<file path="src/rtl/siso_frame_pkg.sv">
// siso_frame_pkg
//   Shared types and helpers for the single-bit serial frame receiver.
//   - rx_state_t     : receiver FSM state encoding
//   - DEFAULT_DATA_W : default number of data bits per frame
//   - MAX_DATA_W     : widest supported frame payload
//   - even_parity()  : XOR reduction of a zero-extended data word
package siso_frame_pkg;

  localparam int DEFAULT_DATA_W = 8;
  localparam int MAX_DATA_W     = 32;

  typedef enum logic [1:0] {
    IDLE   = 2'd0,
    DATA   = 2'd1,
    PARITY = 2'd2,
    STOP   = 2'd3
  } rx_state_t;

  // Callers zero-extend narrower words; the extra zeros do not change the XOR.
  function automatic logic even_parity(input logic [MAX_DATA_W-1:0] vec);
    return ^vec;
  endfunction

endpackage

</file>
<file path="src/rtl/siso_rx_shifter.sv">
// siso_rx_shifter
//   Data-bit shift register and bit counter for the frame receiver.
//   Bits enter at the LSB, so the first (MSB) bit ends up on top.
// Ports:
//   clk      : clock
//   reset    : asynchronous active-low reset
//   clear    : synchronous clear of shift register and counter
//   shift_en : shift bit_in in and advance the counter
//   bit_in   : serial bit to shift in
//   shift_q  : current shift register contents
//   done     : counter is at the last data bit (DATA_W-1)
module siso_rx_shifter
  import siso_frame_pkg::*;
#(
  parameter int DATA_W = DEFAULT_DATA_W
) (
  input  logic              clk,
  input  logic              reset,
  input  logic              clear,
  input  logic              shift_en,
  input  logic              bit_in,
  output logic [DATA_W-1:0] shift_q,
  output logic              done
);

  localparam int CNT_W = (DATA_W > 1) ? $clog2(DATA_W) : 1;
  localparam logic [CNT_W-1:0] LAST_CNT = CNT_W'(DATA_W - 1);

  logic [DATA_W-1:0] shift_r;
  logic [CNT_W-1:0]  cnt_r;

  // Shift register and saturating bit counter.
  always_ff @(posedge clk or negedge reset) begin
    if (!reset) begin
      shift_r <= '0;
      cnt_r   <= '0;
    end else if (clear) begin
      shift_r <= '0;
      cnt_r   <= '0;
    end else if (shift_en) begin
      shift_r <= {shift_r[DATA_W-2:0], bit_in};
      // Hold at the last index rather than wrapping.
      if (cnt_r != LAST_CNT) begin
        cnt_r <= cnt_r + CNT_W'(1);
      end
    end
  end

  assign shift_q = shift_r;
  assign done    = (cnt_r == LAST_CNT);

endmodule

</file>
<file path="src/rtl/siso_frame_rx.sv">
// siso_frame_rx
//   Deframes a 1-bit-per-clock serial stream: start bit (~IDLE_LVL),
//   DATA_W data bits MSB first, optional even-parity bit, stop bit
//   (IDLE_LVL). Received words are offered on a valid/ready port.
//   Optional feature macro: SISO_FRAME_RX_PARITY_EN (adds PARITY state
//   and the parity_err output).
// Ports:
//   clk        : clock, serial_in sampled on every rising edge
//   reset      : asynchronous active-low reset
//   serial_in  : serial line
//   data_out   : received word, stable while data_valid=1
//   data_valid : word available, held until accepted
//   data_ready : consumer accept
//   frame_err  : one-cycle pulse on a bad stop bit
//   overrun    : sticky, a good frame was dropped while data_valid=1
//   busy       : frame in progress
//   parity_err : (parity build only) one-cycle pulse on bad parity
module siso_frame_rx
  import siso_frame_pkg::*;
#(
  parameter int   DATA_W   = DEFAULT_DATA_W,
  parameter logic IDLE_LVL = 1'b0
) (
  input  logic              clk,
  input  logic              reset,
  input  logic              serial_in,
  output logic [DATA_W-1:0] data_out,
  output logic              data_valid,
  input  logic              data_ready,
  output logic              frame_err,
  output logic              overrun,
  output logic              busy
`ifdef SISO_FRAME_RX_PARITY_EN
  ,
  output logic              parity_err
`endif
);

  rx_state_t         state_r, state_nxt_s;
  logic              clear_s, shift_en_s, done_s;
  logic [DATA_W-1:0] shift_q_s;
  logic              stop_ok_s, par_ok_s;

  logic [DATA_W-1:0] data_out_r, data_out_nxt_s;
  logic              data_valid_r, data_valid_nxt_s;
  logic              frame_err_r, frame_err_nxt_s;
  logic              overrun_r, overrun_nxt_s;
  logic              busy_r;

  siso_rx_shifter #(.DATA_W(DATA_W)) u_shifter (
    .clk      (clk),
    .reset    (reset),
    .clear    (clear_s),
    .shift_en (shift_en_s),
    .bit_in   (serial_in),
    .shift_q  (shift_q_s),
    .done     (done_s)
  );

  assign stop_ok_s = (serial_in == IDLE_LVL);

`ifdef SISO_FRAME_RX_PARITY_EN
  logic parity_bit_r;
  logic parity_err_r, parity_err_nxt_s;

  // Captures the parity bit while the FSM sits in PARITY.
  always_ff @(posedge clk or negedge reset) begin
    if (!reset) begin
      parity_bit_r <= 1'b0;
    end else if (state_r == PARITY) begin
      parity_bit_r <= serial_in;
    end
  end

  assign par_ok_s = ((even_parity(MAX_DATA_W'(shift_q_s)) ^ parity_bit_r) == 1'b0);
`else
  assign par_ok_s = 1'b1;
`endif

  // Next-state logic and shifter control.
  always_comb begin
    state_nxt_s = state_r;
    clear_s     = 1'b0;
    shift_en_s  = 1'b0;
    case (state_r)
      IDLE: begin
        // Keep the shifter clean so an aborted frame leaves nothing behind.
        clear_s = 1'b1;
        if (serial_in == ~IDLE_LVL) begin
          state_nxt_s = DATA;
        end else begin
          state_nxt_s = IDLE;
        end
      end
      DATA: begin
        shift_en_s = 1'b1;
        if (done_s) begin
`ifdef SISO_FRAME_RX_PARITY_EN
          state_nxt_s = PARITY;
`else
          state_nxt_s = STOP;
`endif
        end else begin
          state_nxt_s = DATA;
        end
      end
      PARITY: begin
`ifdef SISO_FRAME_RX_PARITY_EN
        state_nxt_s = STOP;
`else
        state_nxt_s = IDLE;
`endif
      end
      STOP: begin
        state_nxt_s = IDLE;
      end
      default: begin
        state_nxt_s = IDLE;
      end
    endcase
  end

  // Output-register next values: word store, handshake, error flags.
  always_comb begin
    data_out_nxt_s   = data_out_r;
    // An accept frees the slot; data_ready means nothing while valid is low.
    data_valid_nxt_s = data_valid_r & ~data_ready;
    frame_err_nxt_s  = 1'b0;
    overrun_nxt_s    = overrun_r;
`ifdef SISO_FRAME_RX_PARITY_EN
    parity_err_nxt_s = 1'b0;
`endif
    if (state_r == STOP) begin
      if (!stop_ok_s) begin
        frame_err_nxt_s = 1'b1;
      end else begin
        frame_err_nxt_s = 1'b0;
      end
`ifdef SISO_FRAME_RX_PARITY_EN
      if (!par_ok_s) begin
        parity_err_nxt_s = 1'b1;
      end else begin
        parity_err_nxt_s = 1'b0;
      end
`endif
      if (stop_ok_s && par_ok_s) begin
        // Slot is free if empty or being accepted on this same edge.
        if (!data_valid_r || data_ready) begin
          data_out_nxt_s   = shift_q_s;
          data_valid_nxt_s = 1'b1;
        end else begin
          overrun_nxt_s = 1'b1;
        end
      end else begin
        data_out_nxt_s = data_out_r;
      end
    end else begin
      frame_err_nxt_s = 1'b0;
    end
  end

  // State and output registers.
  always_ff @(posedge clk or negedge reset) begin
    if (!reset) begin
      state_r      <= IDLE;
      data_out_r   <= '0;
      data_valid_r <= 1'b0;
      frame_err_r  <= 1'b0;
      overrun_r    <= 1'b0;
      busy_r       <= 1'b0;
`ifdef SISO_FRAME_RX_PARITY_EN
      parity_err_r <= 1'b0;
`endif
    end else begin
      state_r      <= state_nxt_s;
      data_out_r   <= data_out_nxt_s;
      data_valid_r <= data_valid_nxt_s;
      frame_err_r  <= frame_err_nxt_s;
      overrun_r    <= overrun_nxt_s;
      busy_r       <= (state_nxt_s != IDLE);
`ifdef SISO_FRAME_RX_PARITY_EN
      parity_err_r <= parity_err_nxt_s;
`endif
    end
  end

  assign data_out   = data_out_r;
  assign data_valid = data_valid_r;
  assign frame_err  = frame_err_r;
  assign overrun    = overrun_r;
  assign busy       = busy_r;
`ifdef SISO_FRAME_RX_PARITY_EN
  assign parity_err = parity_err_r;
`endif

endmodule

</file>
<file path="config.mk">
export PLATFORM = ihp-sg13g2
export DESIGN_NAME = siso_frame_rx
export DESIGN_NICKNAME = d
export VERILOG_FILES = /design/src/rtl/siso_frame_pkg.sv /design/src/rtl/siso_rx_shifter.sv /design/src/rtl/siso_frame_rx.sv
export SDC_FILE = /design/constraint.sdc
export NUM_CORES = 1
export LEC_CHECK = 0
export ABC_AREA = 1
export BUFFER_PORTS_ARGS = -buffer_cell sg13g2_buf_2
export CELL_PAD_IN_SITES_DETAIL_PLACEMENT = 0
export CELL_PAD_IN_SITES_GLOBAL_PLACEMENT = 1
export CORE_AREA = 20 20 89 92
export DETAILED_ROUTE_END_ITERATION = 7
export DIE_AREA = 0 0 109 112
export GPL_TIMING_DRIVEN = 0
export PLACE_DENSITY_LB_ADDON = 0.3
export SYNTH_ARGS = -nofsm -noshare
export SYNTH_HDL_FRONTEND = slang
export SYNTH_SLANG_ARGS = --single-unit
</file>
<file path="constraint.sdc">
create_clock -name clk -period 0.9 [get_ports clk]
set_clock_uncertainty 0.2 [all_clocks]
set_input_delay 0.09 -clock clk [delete_from_list [all_inputs] [get_ports clk]]
set_output_delay 0.09 -clock clk [all_outputs]
set_load 0.005 [all_outputs]
</file>
==> reports/summary.txt <==
Switching Fraction: 24.72%
CP Launch Type: register
share of cells above drive strength 1: 32.14%
Yosys cell types: 14
GR Metal3 Demand/Resource: 5.809%
# port buffers: 15
P_leak: 158.9 nW
minimum hold slack: -0.1486 ns
max incr delay on CP: 0.22 ns
CP bufs+invs: 1
violated checks: hold timing, setup timing
critical path's top delay family: simple AND/OR/NAND/NOR gates
Crit Path Category: reg2reg
multi-input logic area: 562.5 um2
filler instances: 292
CTS tree: built
CTS Root Cell: buf_2
Tcrit/Tclk final: 110.3%
worst-skew pair later-pin latency: 0.20 ns
cts bufs inserted: 5
Internal: 2.739 mW
crit path cell chain: nand2_2 -> nor2_2 -> buf_8 -> nand2_2 -> nand2_1 -> nand2_1
drc violations: 0
CTS Sinks: 24
CP max FO: 8
n_taps: 0
Synth Area per Inst: 18.02 um2
gr busiest metal: Metal2
R2R Setup Slk: -0.09 ns
min Tclk post-route: 0.9931 ns
Avg WL per Cell: 22.77 um
boundary pin count: 16
post-synth top area share: 65.92%
post-DP HPWL: 2143 um
TritonRoute pass-1 iters: 4
Worst-Margin Slew: 0.2716 ns
most frequent cells in the layout: buf_2, dfrbpq_1, nand2_1
crit path DAT: 0.88 ns
Final Setup Violations: 16
GRT Total Usage: 3.877%
Seq pwr share: 62.1%
DIE AREA: 12210 um2
cell count after synthesis: 99
final hold viol count: 2
largest net degree at the start of global routing: 9
Starting DRT DRC Count: 48
Post-DRT Antenna Nets: 0
Worst IR Drop VDD: 16080 uV
Nets: 146
Post-CTS Hold Buffers: 1
area occupied by registers: 1179 um2
Comb pwr share: 28.8%
dpl cells: 121
worst-case clock buffer depth: 2
Die Height: 112 um
DRT Wirelength: 3188 um
Synth area leaders: dfrbpq_1, nand2_1, nand3_1, o21ai_1, nor2_1
vias in the first global route: 799
vias per std cell: 5.464
status: finished with violations
CTS HTree Levels: 2
Clk pwr share: 9.1%
detailed-route via count: 765
mapped cell area: 1784 um2
max-fanout violation count: 0
die width: 109 um
total power: 3.639 mW
final setup margin: -0.09311 ns
Worst path slowest cell: dfrbpq_2
power density over the cells: 1579 nW/um2
global-route wire length before repair: 4996 um
max_slew headroom: 89.17%
GPL Wtd Cong: 0.4933
Metal4 Use GR: 0.2846%
effective utilization at floorplan: 38.19%
Synth Net Count: 103
Area Overhead vs Synth: 29.20%
Worst Setup End Kind: register
f_max: 1007 MHz
Warnings, synthesis: 1
FF+latch count, synth: 24
post-route insts no fill: 140
GR Util Metal2: 10.08%
NetSw: 899.3 uW
Synth area leader: dfrbpq_1
maxcap violations: 0
Hold Crit Class: in2reg
gr ovfl total: 0
unrepaired setup endpoints after global routing: yes
part of the Yosys area used for sequential elements: 65.92%
# diodes: 0
Placeable Area: 4670 um2
initial antenna violation count: 0
row count: 18
CP required: 0.79 ns
max-slew violation count: 0
Clock transition at path regs: 0.07 ns
==> final timing paths <==
kind | start | endpoint | cells past startpoint
max in group asynchronous | reset | data_out[1] | 3
worst min-delay path | serial_in | data_valid | 2
worst max-delay path | state_r[1] | data_out[3] | 6
worst min register to register | data_out[6] | data_out[6] | 2
worst max register to register | state_r[1] | data_out[3] | 6
min in group asynchronous | reset | u_shifter.shift_q[6] | 2
==> state kept, by name, summed over array words and instances, names as in the netlist <==
register,count
state_r,1
u_shifter.shift_q,8
frame_err,1
overrun,1
data_out,8
u_shifter.cnt_r,3
busy,1
data_valid,1
==> worst reg2reg max path, stage by stage, from the launching register on <==
cell and delay, ns:
dfrbpq_2 0.22, nand2_2 0.06, nor2_2 0.08, buf_8 0.10
nand2_2 0.11, nand2_1 0.07, nand2_1 0.04
==> area by class of cell <==
type,count,share of cell area [%]
Clock buffer,5,1.969
Multi-Input combinational cell,64,24.41
Sequential cell,24,51.18
Timing Repair Buffer,37,18.50
Buffer,1,0.3937
Inverter,9,3.543
==> Yosys cell counts (all sizes together) <==
library cell  count
dfrbpq           24
buf               2
nand2            28
a22oi             1
inv               9
nand2b            3
o21ai             9
nor2              8
nand3            10
a21oi             4
or2               1
==> power groups by stage <==
| stage | Sequential, mW | Clock [mW] | Combinational (mW) |
|---|---|---|---|
| after detailed placement | 2.28 | 0 | 0.752 |
| final | 2.26 | 0.330 | 1.05 |
| after global placement | 2.27 | 0 | 0.715 |
| after CTS | 2.27 | 0.344 | 0.926 |
| after floorplan | 2.25 | 0 | 0.438 |
| after global routing | 2.29 | 0.385 | 1.17 |
==> routing by layer <==
layer   routed length (um)  vias to the layer above
Metal5                   0                        -
Metal3                1296                       10
Metal1                   -                      422
Metal2                1813                      333
Metal4                  79                        0
==> logic make-up after synthesis <==
family	Yosys count	share of synthesized area, %
flip-flops	24	65.92
buffers and inverters	11	4.476
AO/OA/AOI/OAI	14	7.221
AND/OR/NAND/NOR	50	22.38
==> metrics by stage <==
| step | hold WS [ns] | utilization, % | area, um2 | TNS (ns) | setup WS, ns |
|---|---|---|---|---|---|
| after floorplan | -0.02859 | - | 1784 | -0.7039 | -0.08430 |
| after global placement | 0.06454 | 41.10 | 1920 | -2.576 | -0.2140 |
| after detailed placement | 0.06444 | 42.19 | 1970 | -7.816 | -0.4919 |
| after CTS | -0.1596 | 46.74 | 2183 | -2.840 | -0.1739 |
| after global routing | -0.1697 | 49.34 | 2304 | -2.239 | -0.1593 |
| final | -0.1486 | 49.34 | 2304 | -1.032 | -0.09311 |
==> repair_timing <==
item                                    4_1_cts  5_1_grt
endpoints found under the setup margin       23       23
pin swaps                                     6        8
endpoints found under the hold margin         6        3
setup buffers                                11        8
resized for setup                            16       17
Note: power is estimated with default switching activity, not from simulation.
